**config.mk**
```make
export PLATFORM = asap7
export DESIGN_NAME = conv_array_ctrl
export DESIGN_NICKNAME = d
export VERILOG_FILES = /design/src/rtl/conv_array_ctrl.sv
export SDC_FILE = /design/constraint.sdc
export NUM_CORES = 1
export LEC_CHECK = 0
export ABC_AREA = 1
export BUFFER_PORTS_ARGS = -buffer_cell BUFx2_ASAP7_75t_R
export CAP_MARGIN = 10
export CORE_MARGIN = 1
export CORE_UTILIZATION = 35
export CORNER = BC
export DETAILED_ROUTE_END_ITERATION = 16
export PLACE_DENSITY = 0.51
export SLEW_MARGIN = 40
export SYNTH_ARGS = -nofsm -noshare
export SYNTH_HDL_FRONTEND = slang
export SYNTH_SLANG_ARGS = --single-unit
```
**constraint.sdc**
```tcl
# times in ps, capacitances in fF
create_clock -name clk -period 237 [get_ports clk]
set_clock_uncertainty 20 [all_clocks]
set_input_delay 23.7 -clock clk [delete_from_list [all_inputs] [get_ports clk]]
set_output_delay 23.7 -clock clk [all_outputs]
set_load 1 [all_outputs]
```
**src/rtl/conv_array_ctrl.sv**
```systemverilog
// conv_array_ctrl
// ---------------
// Sequencer for a 3x5 row-stationary PE array that computes one 7x7 (*) 3x3 -> 5x5
// convolution. A run has three working phases:
//   LOAD : stream the filter words, then the ifmap words, from the ROM into the PE
//          scratchpads. The ROM returns data one cycle after rom_rd, so the scratchpad
//          write strobe and its row/column tags are a one-cycle-delayed copy of the read.
//   COMP : step the PE array through every (output column, filter tap) pair. The
//          vertical psum accumulation is combinational inside the array, so this
//          phase needs no drain cycles.
//   WB   : stream the DO_W*DO_H results to the DRAM-side writer.
// The run finishes with a one-cycle DONE state that pulses done.
//
// Result handshake: a beat transfers on a rising edge where out_valid && out_ready.
// out_valid stays high for the whole WB phase and does not depend on out_ready.
// out_addr changes only after its beat has transferred, so it is stable while
// out_ready is low.
//
// Ports
//   clk, rst_n               clock (rising edge); asynchronous active-low reset
//   start                    begin a run; sampled in IDLE only
//   abort                    synchronous cancel from any non-IDLE state; beats start
//   busy, done               busy in LOAD/COMP/WB; done is a pulse in the DONE state
//   rom_rd, rom_addr         ROM read strobe and word address
//   spad_we/kind/row/col     scratchpad write (kind 0 = filter, 1 = ifmap)
//   pe_en/clr/tap/col        PE array MAC enable, psum clear, filter tap, output column
//   out_valid/ready/addr     result stream, out_addr = row*DO_W + col
module conv_array_ctrl #(
  parameter int DI_W   = 7,
  parameter int DI_H   = 7,
  parameter int FIL_S  = 3,
  parameter int DO_W   = DI_W - FIL_S + 1,
  parameter int DO_H   = DI_H - FIL_S + 1,
  parameter int ADDR_W = 6
) (
  input  logic              clk,
  input  logic              rst_n,
  input  logic              start,
  input  logic              abort,
  output logic              busy,
  output logic              done,
  output logic              rom_rd,
  output logic [ADDR_W-1:0] rom_addr,
  output logic              spad_we,
  output logic              spad_kind,
  output logic [2:0]        spad_row,
  output logic [2:0]        spad_col,
  output logic              pe_en,
  output logic              pe_clr,
  output logic [1:0]        pe_tap,
  output logic [2:0]        pe_col,
  output logic              out_valid,
  input  logic              out_ready,
  output logic [ADDR_W-1:0] out_addr
);

  typedef enum logic [2:0] {
    S_IDLE = 3'd0,
    S_LOAD = 3'd1,
    S_COMP = 3'd2,
    S_WB   = 3'd3,
    S_DONE = 3'd4
  } state_e;

  // Number of ROM words per run; LOAD lasts N_RD+1 cycles (last cycle writes only).
  localparam logic [ADDR_W-1:0] N_RD      = ADDR_W'(FIL_S*FIL_S + DI_W*DI_H);
  localparam logic [ADDR_W-1:0] RD_LAST   = ADDR_W'(FIL_S*FIL_S + DI_W*DI_H - 1);
  localparam logic [ADDR_W-1:0] RES_LAST  = ADDR_W'(DO_W*DO_H - 1);
  localparam logic [2:0]        FIL_LAST  = 3'(FIL_S - 1);
  localparam logic [2:0]        DI_LAST   = 3'(DI_W - 1);
  localparam logic [1:0]        TAP_LAST  = 2'(FIL_S - 1);
  localparam logic [2:0]        OCOL_LAST = 3'(DO_W - 1);

  state_e state_q, state_d;

  // LOAD bookkeeping: cycle count plus the row/column tag of the word being read.
  logic [ADDR_W-1:0] ld_cnt_q, ld_cnt_d;
  logic              rd_kind_q, rd_kind_d;
  logic [2:0]        rd_row_q, rd_row_d;
  logic [2:0]        rd_col_q, rd_col_d;

  // Scratchpad write stage: the read tag delayed by the ROM latency.
  logic              sp_we_q, sp_we_d;
  logic              sp_kind_q, sp_kind_d;
  logic [2:0]        sp_row_q, sp_row_d;
  logic [2:0]        sp_col_q, sp_col_d;

  // COMP position and WB result address.
  logic [1:0]        tap_q, tap_d;
  logic [2:0]        pcol_q, pcol_d;
  logic [ADDR_W-1:0] oaddr_q, oaddr_d;

  logic rd_active;
  logic load_last;
  logic comp_last;
  logic wb_fire;
  logic wb_last;

  assign rd_active = (state_q == S_LOAD) && (ld_cnt_q < N_RD);
  assign load_last = (state_q == S_LOAD) && (ld_cnt_q == N_RD);
  assign comp_last = (state_q == S_COMP) && (tap_q == TAP_LAST) && (pcol_q == OCOL_LAST);
  assign wb_fire   = (state_q == S_WB) && out_ready;
  assign wb_last   = wb_fire && (oaddr_q == RES_LAST);

  // ---------------------------------------------------------------- state register
  always_ff @(posedge clk or negedge rst_n) begin
    if (!rst_n) begin
      state_q <= S_IDLE;
    end else begin
      state_q <= state_d;
    end
  end

  // ---------------------------------------------------------------- next state
  always_comb begin
    state_d = state_q;
    if (abort && (state_q != S_IDLE)) begin
      state_d = S_IDLE;
    end else begin
      case (state_q)
        S_IDLE:  if (start)     state_d = S_LOAD;
        S_LOAD:  if (load_last) state_d = S_COMP;
        S_COMP:  if (comp_last) state_d = S_WB;
        S_WB:    if (wb_last)   state_d = S_DONE;
        S_DONE:                 state_d = S_IDLE;
        default:                state_d = S_IDLE;
      endcase
    end
  end

  // ---------------------------------------------------------------- datapath counters
  always_comb begin
    ld_cnt_d  = ld_cnt_q;
    rd_kind_d = rd_kind_q;
    rd_row_d  = rd_row_q;
    rd_col_d  = rd_col_q;
    sp_we_d   = rd_active;
    sp_kind_d = rd_kind_q;
    sp_row_d  = rd_row_q;
    sp_col_d  = rd_col_q;
    tap_d     = tap_q;
    pcol_d    = pcol_q;
    oaddr_d   = oaddr_q;

    if ((state_q == S_IDLE) || abort) begin
      // Every run starts from zeroed counters; an abort discards partial progress.
      ld_cnt_d  = '0;
      rd_kind_d = 1'b0;
      rd_row_d  = '0;
      rd_col_d  = '0;
      sp_we_d   = 1'b0;
      sp_kind_d = 1'b0;
      sp_row_d  = '0;
      sp_col_d  = '0;
      tap_d     = '0;
      pcol_d    = '0;
      oaddr_d   = '0;
    end else begin
      if (state_q == S_LOAD && ld_cnt_q < N_RD) begin
        ld_cnt_d = ld_cnt_q + ADDR_W'(1);
      end
      // Walk the read tag row-major: filter rows first, then ifmap rows.
      // The tag is frozen on the final read so the row never steps past its range.
      if (rd_active && (ld_cnt_q != RD_LAST)) begin
        if (!rd_kind_q) begin
          if (rd_col_q == FIL_LAST) begin
            rd_col_d = '0;
            if (rd_row_q == FIL_LAST) begin
              rd_row_d  = '0;
              rd_kind_d = 1'b1;
            end else begin
              rd_row_d = rd_row_q + 3'd1;
            end
          end else begin
            rd_col_d = rd_col_q + 3'd1;
          end
        end else begin
          if (rd_col_q == DI_LAST) begin
            rd_col_d = '0;
            rd_row_d = rd_row_q + 3'd1;
          end else begin
            rd_col_d = rd_col_q + 3'd1;
          end
        end
      end

      // Tap is the fast index; the output column advances when the tap wraps.
      if (state_q == S_COMP) begin
        if (tap_q == TAP_LAST) begin
          tap_d = '0;
          if (pcol_q != OCOL_LAST) pcol_d = pcol_q + 3'd1;
        end else begin
          tap_d = tap_q + 2'd1;
        end
      end

      if (wb_fire && !wb_last) begin
        oaddr_d = oaddr_q + ADDR_W'(1);
      end
    end
  end

  always_ff @(posedge clk or negedge rst_n) begin
    if (!rst_n) begin
      ld_cnt_q  <= '0;
      rd_kind_q <= 1'b0;
      rd_row_q  <= '0;
      rd_col_q  <= '0;
      sp_we_q   <= 1'b0;
      sp_kind_q <= 1'b0;
      sp_row_q  <= '0;
      sp_col_q  <= '0;
      tap_q     <= '0;
      pcol_q    <= '0;
      oaddr_q   <= '0;
    end else begin
      ld_cnt_q  <= ld_cnt_d;
      rd_kind_q <= rd_kind_d;
      rd_row_q  <= rd_row_d;
      rd_col_q  <= rd_col_d;
      sp_we_q   <= sp_we_d;
      sp_kind_q <= sp_kind_d;
      sp_row_q  <= sp_row_d;
      sp_col_q  <= sp_col_d;
      tap_q     <= tap_d;
      pcol_q    <= pcol_d;
      oaddr_q   <= oaddr_d;
    end
  end

  // ---------------------------------------------------------------- outputs
  // Outputs decode registered state only, so every output is 0 outside its phase.
  always_comb begin
    busy      = 1'b0;
    done      = 1'b0;
    rom_rd    = 1'b0;
    rom_addr  = '0;
    spad_we   = 1'b0;
    spad_kind = 1'b0;
    spad_row  = '0;
    spad_col  = '0;
    pe_en     = 1'b0;
    pe_clr    = 1'b0;
    pe_tap    = '0;
    pe_col    = '0;
    out_valid = 1'b0;
    out_addr  = '0;
    case (state_q)
      S_LOAD: begin
        busy     = 1'b1;
        rom_rd   = rd_active;
        rom_addr = rd_active ? ld_cnt_q : '0;
        spad_we  = sp_we_q;
        if (sp_we_q) begin
          spad_kind = sp_kind_q;
          spad_row  = sp_row_q;
          spad_col  = sp_col_q;
        end
      end
      S_COMP: begin
        busy   = 1'b1;
        pe_en  = 1'b1;
        pe_clr = (tap_q == 2'd0) && (pcol_q == 3'd0);
        pe_tap = tap_q;
        pe_col = pcol_q;
      end
      S_WB: begin
        busy      = 1'b1;
        out_valid = 1'b1;
        out_addr  = oaddr_q;
      end
      S_DONE: begin
        done = 1'b1;
      end
      default: begin
      end
    endcase
  end

endmodule
```
# Word-level counts from Yosys, hierarchy flattened

Index checks and enable logic that the tools add are counted.

Input port bits: 5
Word-level logic and storage cells: 119
Output and inout port bits: 31
Register bits after elaboration: 35

Reduce and logical (&&, ||, !) cells: 27
Order comparisons: 1
$add $sub $neg: 6
Muxes and demuxes: 55
Equality and inequality tests: 18

Operators by type and width:

| operator                                                         | count |
|---|---|
| 3-bit 2-to-1 mux                                                 | 27 |
| 6-bit 2-to-1 mux                                                 | 7 |
| 1-bit 2-to-1 mux                                                 | 16 |
| 6-bit by 1-bit adder with 6-bit output (second input constant)   | 2 |
| 3-bit by 2-bit == test with 1-bit output (second input constant) | 4 |
| 3-bit one-hot mux with 4 select lines                            | 1 |
| 2-bit nonzero test                                               | 6 |
| 1-bit logical AND                                                | 10 |
| 3-bit by 1-bit adder with 3-bit output (second input constant)   | 3 |
| 3-bit == test (second input constant)                            | 3 |
| 3-bit != test (second input constant)                            | 3 |
| 2-bit 2-to-1 mux                                                 | 4 |
| 6-bit by 5-bit == test with 1-bit output (second input constant) | 1 |
| 6-bit == test (second input constant)                            | 1 |
| 3-bit zero test                                                  | 2 |
| 6-bit less-than comparator (second input constant)               | 1 |
| 3-bit by 2-bit != test with 1-bit output (second input constant) | 2 |
| 6-bit != test (second input constant)                            | 1 |
| 3-bit AND reduction                                              | 2 |
| 3-bit nonzero test                                               | 2 |
| 4-bit AND reduction                                              | 1 |
| 3-bit by 1-bit == test with 1-bit output (second input constant) | 1 |
| 3-bit by 1-bit != test with 1-bit output (second input constant) | 1 |
| 3-bit OR reduction                                               | 1 |
| other kinds (5)                                                  | 5 |

# Logic depth before layout (Yosys ltp)

Gate-level depths: netlist (run 1).

Word-level depth: 7
Depth in mapped cells: 8
Depth with buffers taken out: 8

# Least setup slack after synthesis (run 1)

Ideal clock, no wire load.

Path type: flip-flop to flip-flop
From: register state_q[2]
To: register rd_row_q[1]
Slack: 31.1 ps
Setup time: 15.0 ps
Arrival time: 170.9 ps
Path buffers: 1
Required time: 202.0 ps
Clock period less this slack: 205.9 ps
Stages on the path, launching flop included: 9
Path through: DFFASRHQNx1 BUFx6f NAND2x2 OAI21x1 INVx4 OAI21x1 INVx2 OAI21x1 NAND2x1

Longest elaborated chain between the ends: 5
Elaborated cells on any way between the ends: 10
Classes of those cells: 2 x eq/ne; 1 x mux; 7 x reduce/logical

RTL lines:

| what                                     | RTL line | source |
|---|---|---|
| from (decl)                              | 74       | `state_e state_q, state_d;` |
| from (signal assigned)                   | 110      | `state_q <= state_d;` |
| 3-bit by 1-bit == test with 1-bit output | 99       | `assign rd_active = (state_q == S_LOAD) && (ld_cnt_q < N_RD);` |
| 1-bit logical AND                        | 99       |  |
| 1-bit logical AND                        | 164      | `if (rd_active && (ld_cnt_q != RD_LAST)) begin` |
| 2-bit nonzero test (no source line)      | n/a      |  |
| 3-bit AND reduction (no source line)     | n/a      |  |
| to (signal assigned)                     | 219      | `rd_row_q <= rd_row_d;` |
| to (decl)                                | 79       | `logic [2:0] rd_row_q, rd_row_d;` |

Several ways; a longest one is shown, not always the timed one.
A chain may end at the register's enable or synchronous reset.

# Worst setup path after layout (run 1)

From: register state_q[1]
To: output rom_addr[4]

Longest elaborated chain between the ends: 4

RTL lines:

| what                                         | RTL line | source |
|---|---|---|
| 3-bit by 1-bit == test with 1-bit output (*) | 99, 248  |  |
| 1-bit logical AND                            | 99       |  |
| 6-bit 2-to-1 mux                             | 252      | `rom_addr = rd_active ? ld_cnt_q : '0;` |
| 6-bit 2-to-1 mux (*)                         | 248      | `case (state_q)` |
| to (decl)                                    | 43       | `output logic [ADDR_W-1:0] rom_addr,` |

Mark *: on every way between the ends. The rest lies on a longest branch, timed or not.

==> Implementation_results.wiki, run 1 <==
{| class="wikitable"
! Metric !! Value
|-
| Register-to-Register Path Depth || 8
|-
| Run status || complete, no violations
|-
| Final Hold Fails || 0
|-
| Effective utilization at floorplan || 0.3570
|-
| Leading cell types by count after synthesis || NOR2x1 (47), DFFASRHQNx1 (35), NAND2x1 (29)
|-
| Minimum setup slack among reg-to-reg paths || ~6.6 ps
|-
| Non-Filler Cell Area, Final || between 40 and 50 µm²
|-
| Worst slew slack as a fraction of its limit || 0.6498
|-
| Area of placed instances || between 30 and 40 µm²
|-
| Register area || ~13 µm²
|-
| Final setup violation count || 0
|-
| Arr. time, crit path || roughly 190 ps
|-
| Startpoint of the lowest-slack register-to-register path || state_q[2]
|-
| Count of max-cap constraint violations || 0
|-
| Endpoint of the worst hold path || state_q[1]
|-
| Total length of routed wires || roughly 640 µm
|-
| Die W || approximately 12 µm
|-
| Critical Path RT || around 190 ps
|-
| Final Slew Violations || 0
|-
| Maximum number of pins on one net before global-route repair || 33
|-
| Yosys Warn Count || 1
|-
| Clock slew at reported path FFs || approximately 23 ps
|-
| Time the worst path needs with I/O delays and setup || approximately 230 ps
|-
| RSZ-0062 raised after global routing || yes
|-
| Endpoint kind of the worst setup timing path || output port
|-
| Count of boundary I/O pins || 36
|-
| First element of the critical path || state_q[1]
|-
| Reg2reg end || rd_row_q[1]
|-
| Launching element type of the critical path || register
|-
| CTS root buf || BUFx2
|-
| Distinct cells, synth || 28
|-
| Area of the multi-input gates || about 19 µm²
|-
| Height of the chip || 11.87 µm
|-
| Net count reported at finish || around 360
|-
| Core region area || 95.53 µm²
|-
| Number of vias per cell after detailed routing || 5.588
|-
| Gpl congestion || about 0.53
|-
| Share of post-route cells with drive strength above 1 || 0.3314
|-
| DRC violation count after routing || 0
|-
| All-layer global routing usage || 0.05876
|-
| Port-buffer cells || 35
|-
| Most instantiated flip-flop cell in the synthesis netlist || DFFASRHQNx1
|-
| Setup Crit Path Kind || register to output port
|-
| GR Overflow Total || 0
|-
| TritonCTS clock tree || done
|-
| Floorplan row count || 36
|-
| Top cell type's share of synthesized area || 0.3891
|-
| Wire length of the first global-routing pass || 1048 µm
|-
| Slew of the pin with the lowest slew margin || around 110 ps
|-
| Number of antenna diodes || 0
|-
| Leakage component of the power || 21.22 nW
|-
| Cell Pwr Density || ~23,000 nW/µm²
|-
| Cell taking the most area after synthesis || DFFASRHQNx1
|-
| Final cycle utilization of the critical path || 0.9766
|-
| Max Fclk || around 4300 MHz
|-
| Antenna-violating nets left || 0
|-
| Final sum of negative setup slack || 0 ps
|-
| Post-synth design cell area || 34.10 µm²
|-
| Post-detail-place hpwl || approximately 460 µm
|-
| TritonCTS buffer count || 5
|-
| Max FO, Critical Path || 10
|-
| Via count || 2,375
|-
| Latest clock arrival within the worst-skew pair || between 30 and 40 ps
|-
| Proportion of synthesized chip area in sequential cells || 0.3891
|-
| Synthesized netlist cell count || about 260
|-
| Library cell with the highest instance count after synthesis || NOR2x1
|-
| Layout fillers || 539
|-
| Initial drt markers || 36
|-
| Vias in the first global route || 2,285
|-
| Area enclosed by the die boundary || 140.9 µm²
|-
| Worst min-delay path startpoint || start
|-
| Async set-or-reset flop fraction in the synthesized netlist || 1.000
|-
| Synthesized area per cell || between 0.1 and 0.15 µm²
|-
| Depth of the worst hold-timing path || 5
|-
| Worst min-delay path class || input pin to register
|-
| Post-detailed-route wirelength per cell || roughly 1.5 µm
|-
| Cell types with the largest area share after synthesis || DFFASRHQNx1 (39%), NOR2x1 (12%), NAND2x1 (7.4%)
|-
| Number of sinks on the clock net || 35
|-
| FF+latch count, synth || 35
|-
| CTS H-tree lvls || 2
|-
| First-pass iteration count of the detailed router || 2
|-
| Max Root-Sink Buffers || 2
|-
| Maximum vdd ir drop || 5.407 mV
|-
| Post-synthesis to final-layout area growth || 26.12%
|}
## cell families after synthesis
family	count (synthesis)	synth area share
other	1	0.001283
DFF	35	0.3891
and+or+nand+nor	120	0.3416
AOI/OAI and AO/OA	51	0.1689
xor gates and xnor gates	5	0.02351
buffers and inverters	43	0.07567
## registers in the layout (all words and copies together) (netlist names)
| register | cells |
|---|---|
| sp_we_q | 1 |
| sp_kind_q | 1 |
| rd_row_q | 3 |
| oaddr_q | 6 |
| tap_q | 2 |
| ld_cnt_q | 6 |
| sp_col_q | 3 |
| state_q | 3 |
| rd_col_q | 3 |
| pcol_q | 3 |
| sp_row_q | 3 |
| rd_kind_q | 1 |
## worst max-delay path, stage by stage (launching register included)
cell and delay, ps:
DFFASRHQNx1 48, INVx2 17, NOR3x2 17, NAND2x2 16
BUFx4f 22, NOR2x2 10, BUFx2 15
## layout make-up
| cell class | count | area share |
|---|---|---|
| clock buffer | 7 | 0.01797 |
| tie | 35 | 0.03559 |
| multi-input combinational | 177 | 0.4312 |
| tap | 72 | 0.04881 |
| sequential | 35 | 0.3085 |
| timing repair buffer | 66 | 0.1203 |
| inverter | 33 | 0.03763 |
## where the power goes
group / total [W] / switching (W) / internal [W] / leakage [nW]
registers: 0.000263 / 0.0000523 / 0.000211 / 3.59
clock network: 0.000153 / 0.0000769 / 0.0000758 / 0.598
logic: 0.000590 / 0.000346 / 0.000243 / 17.0
total: 0.00101 / 0.000476 / 0.000530 / 21.2
## routing by layer
layer | GRT usage | up-vias | wire length (µm)
M7 | 0 | - | 0
M6 | 0 | 0 | 0
M5 | 0.01446 | 0 | 19
M4 | 0.02006 | 19 | 40
M3 | 0.1214 | 67 | 308
M2 | 0.1301 | 1320 | 270
M1 | - | 969 | -
## placed cells by master (no fill, tap or decap), drive strengths merged
cell / synthesis / routed
BUF: 10 / 73
NOR2: 49 / 50
DFFASRHQN: 35 / 35
TIEHI: 1 / 35
INV: 33 / 33
NAND2: 32 / 32
AOI21: 13 / 13
OAI21: 12 / 12
AND2: 12 / 12
AND3: 12 / 12
OA21: 11 / 11
AO21: 9 / 9
NAND3: 9 / 9
XOR2: 4 / 4
AOI211: 3 / 3
AND4: 2 / 2
OAI22: 2 / 2
OR4: 2 / 2
NOR3: 2 / 2
XNOR2: 1 / 1
AO32: 1 / 1
## how the worst max path moves through the flow
stage                        to
finish              rom_addr[4]
global route        spad_row[1]
CTS                 rom_addr[4]
detailed placement  rd_row_q[1]
global placement    rd_row_q[1]
floorplan           rd_row_q[1]
## through the flow
step	utilization	std cells	power [W]	hold WS [ps]	setup slack, ps
3_5_place_dp	0.4187	394	0.0007897	19.88	17.91
2_1_floorplan	-	289	0.0007271	-13.20	31.08
4_1_cts	0.4428	418	0.0009757	0.3036	-0.1339
6_report	0.4502	425	0.001005	1.096	5.542
5_1_grt	0.4502	425	0.001049	1.627	-3.855
3_3_place_gp	0.4187	394	0.0007899	20.28	21.88
## timing repair
item,CTS,global route
resized for setup,4,3
gates cloned,0,1
hold buffers,12,0
setup endpoints to repair,15,21
hold endpoints to repair,39,0
setup buffers,5,6
pin swaps,2,2
(Power assumes the default switching activity.)
==> inputs of run 2 (changes only) <==
--- a/config.mk
+++ b/config.mk
@@ -11,6 +11,6 @@
 export CORE_MARGIN = 1
-export CORE_UTILIZATION = 35
+export CORE_UTILIZATION = 55
 export CORNER = BC
 export DETAILED_ROUTE_END_ITERATION = 16
-export PLACE_DENSITY = 0.51
+export PLACE_DENSITY = 0.74
 export SLEW_MARGIN = 40
==> constraint.sdc (replaced) <==
# times in ps, capacitances in fF
create_clock -name clk -period 275 [get_ports clk]
set_clock_uncertainty 20 [all_clocks]
set_input_delay 41.25 -clock clk [delete_from_list [all_inputs] [get_ports clk]]
set_output_delay 41.25 -clock clk [all_outputs]
set_load 1 [all_outputs]
==> Implementation_results.wiki, run 2 (synthesized netlist as in run 1, its figures left out) <==
{| class="wikitable"
! Metric !! Value
|-
| Height of the chip || 9.874 µm (-17%)
|-
| Share of post-route cells with drive strength above 1 || 0.2823 (-0.04916)
|-
| Endpoint kind of the worst setup timing path || output port
|-
| Die W || 9.874 µm (-17%)
|-
| First-pass iteration count of the detailed router || 3 (+1)
|-
| Setup Crit Path Kind || register to output port
|-
| Antenna-violating nets left || 0 (unchanged)
|-
| Max Root-Sink Buffers || 2 (unchanged)
|-
| Core region area || 59.19 µm² (-38%)
|-
| DRC violation count after routing || 0 (unchanged)
|-
| Wire length of the first global-routing pass || 906 µm (-14%)
|-
| Register area || 13.27 µm² (unchanged)
|-
| Via count || 2,299 (-3.2%)
|-
| Worst min-delay path class || input pin to register
|-
| Area of the multi-input gates || 18.21 µm² (-1.8%)
|-
| Area enclosed by the die boundary || 97.50 µm² (-31%)
|-
| Number of vias per cell after detailed routing || 5.910 (+5.8%)
|-
| GR Overflow Total || 0 (unchanged)
|-
| Clock group share of total power || 0.156 (+0.004)
|-
| Max FO, Critical Path || 7 (-3)
|-
| Sw Pwr || 0.0003953 W (-17%)
|-
| Count of max-cap constraint violations || 0 (unchanged)
|-
| TritonCTS buffer count || 5 (unchanged)
|-
| Endpoint of the worst hold path || sp_we_q
|-
| Leakage component of the power || 19.18 nW (-9.6%)
|-
| Detailed-routed wire length on M4 || 57 µm (+43%)
|-
| Part of the power in combinational logic || 0.562 (-0.024)
|-
| Post-synthesis to final-layout area growth || 18.68%
|-
| Max Fclk || 3781 MHz
|-
| Number of sinks on the clock net || 35 (unchanged)
|-
| Post-placement worst setup slack || 43.55 ps (+25.63 ps)
|-
| Count of boundary I/O pins || 36 (unchanged)
|-
| Final setup slack of the worst path || 10.53 ps (+4.986 ps)
|-
| Slew of the pin with the lowest slew margin || 124.8 ps (+12.68 ps)
|-
| Worst slew slack as a fraction of its limit || 0.6101 (-0.03964)
|-
| Run status || complete, no violations
|-
| Clock slew at reported path FFs || 27 ps (+4 ps)
|-
| Gpl congestion || 0.5485 (+2.8%)
|-
| Final cycle utilization of the critical path || 0.9617
|-
| Initial drt markers || 47 (+31%)
|-
| Cell Int Power || 0.0004153 W (-22%)
|-
| Minimum setup slack among reg-to-reg paths || 47 ps (+40 ps)
|-
| Maximum vdd ir drop || 4.914 mV (-9.1%)
|-
| RSZ-0062 raised after global routing || no
|-
| Register-to-Register Path Depth || 7 (-1)
|-
| Depth of the worst hold-timing path || 3 (-2)
|-
| TritonCTS clock tree || done
|-
| M2 wire length || 209 µm (-23%)
|-
| Final Slew Violations || 0 (unchanged)
|-
| Number of antenna diodes || 0 (unchanged)
|-
| Total length of routed wires || 548 µm (-14%)
|-
| Maximum number of pins on one net before global-route repair || 36 (+9.1%)
|-
| CTS root buf || BUFx2
|-
| Effective utilization at floorplan || 0.5761 (+0.2191)
|-
| Switching fraction of total power || 0.4876 (+0.01458)
|-
| Vias in the first global route || 2,054 (-10%)
|-
| Final setup violation count || 0 (unchanged)
|-
| M3 routed wirelength || 263 µm (-15%)
|-
| Final Hold Fails || 0 (unchanged)
|-
| Post-detail-place hpwl || 417.8 µm (-8.4%)
|-
| Cell Pwr Density || 20,030 nW/µm² (-14%)
|-
| Seq pwr share || 0.282 (+0.020)
|-
| Layout fillers || 349 (-35%)
|-
| Startpoint of the lowest-slack register-to-register path || state_q[2]
|-
| Largest registers || ld_cnt_q (6), oaddr_q (6)
|-
| Reg2reg end || rd_col_q[1]
|-
| All-layer global routing usage || 0.07128 (+0.01252)
|-
| Arr. time, crit path || 203 ps (+15 ps)
|-
| Latest clock arrival within the worst-skew pair || 39 ps (about the same)
|-
| CTS H-tree lvls || 2 (unchanged)
|-
| Worst min-delay path startpoint || abort
|-
| Port-buffer cells || 35 (unchanged)
|-
| Power Total || 0.0008107 W (-19%)
|-
| Floorplan row count || 28 (-22%)
|-
| Post-detailed-route wirelength per cell || 1.409 µm (-6.0%)
|-
| Net count reported at finish || 337 (-5.9%)
|-
| Commonest non-fill, non-tap cell in the layout || NOR2x1
|-
| Time the worst path needs with I/O delays and setup || ~260 ps
|-
| Final sum of negative setup slack || 0 ps (unchanged)
|-
| Launching element type of the critical path || register
|-
| First element of the critical path || state_q[2]
|-
| Top library cells by usage in the layout, fill and taps aside || NOR2x1 (47), BUFx2 (42), DFFASRHQNx1 (35), TIEHIx1 (35), NAND2x1 (29)
|-
| Critical Path RT || 214 ps (+20 ps)
|}
==> run 2: cell type report <==
type / count / area share
multi-input cells: 176 / 0.4499
tie cells: 35 / 0.03782
well taps: 56 / 0.04035
inverters: 33 / 0.03890
clock inverters: 2 / 0.004323
clock buffers: 6 / 0.01477
flip-flops and latches: 35 / 0.3278
repair buffers: 46 / 0.08610
==> run 2: worst max path at each step <==
stage	to	slack [ps]	cells after the start
after CTS	rom_addr[0]	8	7
final	rom_addr[0]	11	7
after detailed placement	rom_addr[0]	44	6
after floorplan	rom_addr[0]	61	7
after global routing	rom_addr[0]	0.4	7
after global placement	rom_addr[0]	46	6
==> run 2: timing repair <==
item,in CTS,in global routing
setup buffers,2,3
endpoints found under the setup margin,4,1
resized for setup,0,0
hold buffers,2,0
endpoints found under the hold margin,11,0
pin swaps,0,1
==> run 2: stage by stage <==
step / instances / area (µm²) / util / hold slack (ps)
after floorplan: 289 / 35.59 / - / 4.347
after global placement: 374 / 39.12 / 0.6608 / 24.84
after detailed placement: 374 / 39.12 / 0.6608 / 24.66
after CTS: 386 / 40.21 / 0.6793 / 2.153
after global routing: 389 / 40.47 / 0.6837 / 1.183
final: 389 / 40.47 / 0.6837 / 3.486
==> run 2: per-layer routing <==
metal,up-vias,share of wire,global-route usage
M7,-,0,0
M6,0,0,0
M5,0,0.031,0.02283
M4,23,0.10,0.02811
M3,104,0.48,0.1367
M2,1244,0.38,0.1615
M1,928,-,-
==> run 2: power groups by stage <==
stage	Combinational (W)	Clock [W]	Sequential, W
floorplan	0.000409	0	0.000218
CTS	0.000449	0.000128	0.000229
finish	0.000456	0.000126	0.000229
global placement	0.000431	0	0.000238
global route	0.000476	0.000134	0.000231
detailed placement	0.000434	0	0.000238
==> run 2: critical path: stages, from the launching register on <==
cell and delay [ps]:
DFFASRHQNx1 47, INVx1 17, NOR3x1 26, NAND2x2 17, INVx2 16, NAND2x1 17
INVx2 8, BUFx2 14
==> inputs of run 3 (changes only) <==
BUFFER_PORTS_ARGS = default   (was -buffer_cell BUFx2_ASAP7_75t_R)
DONT_BUFFER_PORTS = 1   (was default)
PLACE_DENSITY = 0.72   (was 0.74)
clock period = 220 ps   (was 275 ps; I/O delays follow)
==> Implementation_results.wiki, run 3 (synthesized netlist as in run 1, its figures left out) <==
{| class="wikitable"
! Metric !! Value
|-
| Count of max-cap constraint violations || 0 (unchanged)
|-
| Worst min-delay path class || input pin to register
|-
| Via count || 2,338 (+1.7%)
|-
| Max Fclk || ~4500 MHz
|-
| Slew of the pin with the lowest slew margin || 110.1 ps (-14.64 ps)
|-
| Core region area || 59.19 µm² (unchanged)
|-
| Arr. time, crit path || 169 ps (-34 ps)
|-
| Minimum setup slack among reg-to-reg paths || 8 ps (-39 ps)
|-
| Violated checks || negative setup slack
|-
| GR Overflow Total || 0 (unchanged)
|-
| Final setup slack of the worst path || -2.455 ps (-12.98 ps)
|-
| Wire length of the first global-routing pass || 963 µm (+6.3%)
|-
| Leakage component of the power || 20.72 nW (+8.0%)
|-
| Post-detail-place hpwl || 422.3 µm (+1.1%)
|-
| Number of antenna diodes || 0 (unchanged)
|-
| Number of vias per cell after detailed routing || 6.104 (+3.3%)
|-
| Maximum number of pins on one net before global-route repair || 36 (unchanged)
|-
| Final setup violation count || 13 (+13)
|-
| Gpl congestion || 0.5549 (+1.2%)
|-
| Initial drt markers || 22 (-53%)
|-
| Post-Place Cells || 352 (-5.9%)
|-
| Setup Crit Path Kind || register to output port
|-
| Latest clock arrival within the worst-skew pair || 39 ps (about the same)
|-
| Max Root-Sink Buffers || 2 (unchanged)
|-
| Critical path's largest stage delay || 52 ps (+5 ps)
|-
| Max FO, Critical Path || 7 (unchanged)
|-
| Power Total || 0.001113 W (+37%)
|-
| RSZ-0062 raised after global routing || yes
|-
| All-layer global routing usage || 0.07554 (+0.004267)
|-
| Most frequent CP cell || INVx2
|-
| Cell Pwr Density || 26,910 nW/µm² (+34%)
|-
| Height of the chip || 9.874 µm (unchanged)
|-
| First-pass iteration count of the detailed router || 4 (+1)
|-
| Total length of routed wires || 584 µm (+6.6%)
|-
| Effective utilization at floorplan || 0.5761 (unchanged)
|-
| Share of post-route cells with drive strength above 1 || 0.2905 (+0.008238)
|-
| Critical Path RT || 167 ps (-47 ps)
|-
| Number of sinks on the clock net || 35 (unchanged)
|-
| Post-detailed-route wirelength per cell || 1.525 µm (+8.2%)
|-
| Launching element type of the critical path || register
|-
| Floorplan row count || 28 (unchanged)
|-
| Top library cells by usage in the layout, fill and taps aside || NOR2x1 (45), DFFASRHQNx1 (35), TIEHIx1 (35)
|-
| Non-Filler Cell Area, Final || 41.36 µm² (+2.2%)
|-
| Net count reported at finish || 331 (-1.8%)
|-
| Endpoint kind of the worst setup timing path || output port
|-
| Cells traversed along the worst timing path || INVx2 > NOR3x2 > INVx2 > NOR2x2 > INVx4 > NOR2x1
|-
| Run status || finished, violations left
|-
| Final Slew Violations || 0 (unchanged)
|-
| Commonest non-fill, non-tap cell in the layout || NOR2x1
|-
| Time the worst path needs with I/O delays and setup || around 220 ps
|-
| CTS root buf || BUFx2
|-
| TritonCTS clock tree || done
|-
| Cell with the biggest individual delay on the critical path || DFFASRHQNx1
|-
| Die W || 9.874 µm (unchanged)
|-
| Vias in the first global route || 2,125 (+3.5%)
|-
| Largest registers || ld_cnt_q (6), oaddr_q (6)
|-
| Final Hold Fails || 0 (unchanged)
|-
| Post-route non-filler standard cell count || 383 (-1.5%)
|-
| Area enclosed by the die boundary || 97.50 µm² (unchanged)
|-
| Area of placed instances || 37.76 µm² (-3.5%)
|-
| Count of boundary I/O pins || 36 (unchanged)
|-
| Post-synthesis to final-layout area growth || 21.29%
|-
| Final cycle utilization of the critical path || 1.011
|-
| TritonCTS buffer count || 5 (unchanged)
|-
| Maximum vdd ir drop || 8.223 mV (+67%)
|-
| Antenna-violating nets left || 0 (unchanged)
|-
| DRC violation count after routing || 0 (unchanged)
|-
| CTS H-tree lvls || 2 (unchanged)
|-
| Clock slew at reported path FFs || 27 ps (about the same)
|-
| Worst slew slack as a fraction of its limit || 0.6559 (+0.04577)
|-
| Port-buffer cells || 0 (-100%)
|}
-- run 3: path summary, 6_finish.rpt --
kind,depth (start not counted),start,endpoint
max in group asynchronous,2,rst_n,oaddr_q[3]
min in group asynchronous,2,rst_n,sp_we_q
min,4,out_ready,state_q[1]
min reg2reg,1,rd_row_q[2],sp_row_q[2]
max reg2reg,9,state_q[2],rd_row_q[1]
max,6,state_q[2],spad_row[1]
-- run 3: what timing repair did --
item,4_1_cts,5_1_grt
setup buffers,10,4
pin swaps,2,4
endpoints found under the setup margin,27,26
hold buffers,9,0
cloned,1,1
hold endpoints to repair,42,0
resized for setup,13,13
-- run 3: final cells by class --
type,instances,area [µm²]
multi-input cells,176,18.87
clock inverters,3,0.2333
repair buffers,40,3.791
tie cells,35,1.531
clock buffers,5,0.3645
fillers,324,17.83
well taps,56,1.633
inverters,33,1.677
flip-flops and latches,35,13.27
-- run 3: metal layers --
layer	vias up	share of wire	global-route usage	routed length, µm
M1	915	-	-	-
M2	1254	0.37	0.1758	215
M3	149	0.50	0.1482	291
M4	20	0.11	0.02728	65
M5	0	0.021	0.01723	12
M6	0	0	0	0
M7	-	0	0	0
-- run 3: critical path: cells and delay by family (launching register included) --
family,cells,cell delay (ps)
simple gates,3,39
buf+inv,3,38
flops,1,52
-- run 3: power breakdown --
part | internal (W) | switching [W]
clock network | 0.0000389 | 0.0000887
registers | 0.000227 | 0.0000590
logic | 0.000309 | 0.000390
-- run 3: per-stage QoR --
step                hold WS, ps  setup slack [ps]  setup TNS (ps)    util
global placement         -3.282             18.59               0  0.6379
CTS                       1.316            -6.850          -51.51  0.6830
floorplan                -3.904             13.99               0       -
global route              1.228            -11.13          -166.5  0.6988
detailed placement       -3.196             17.44               0  0.6379
finish                    1.837            -2.455          -24.90  0.6988
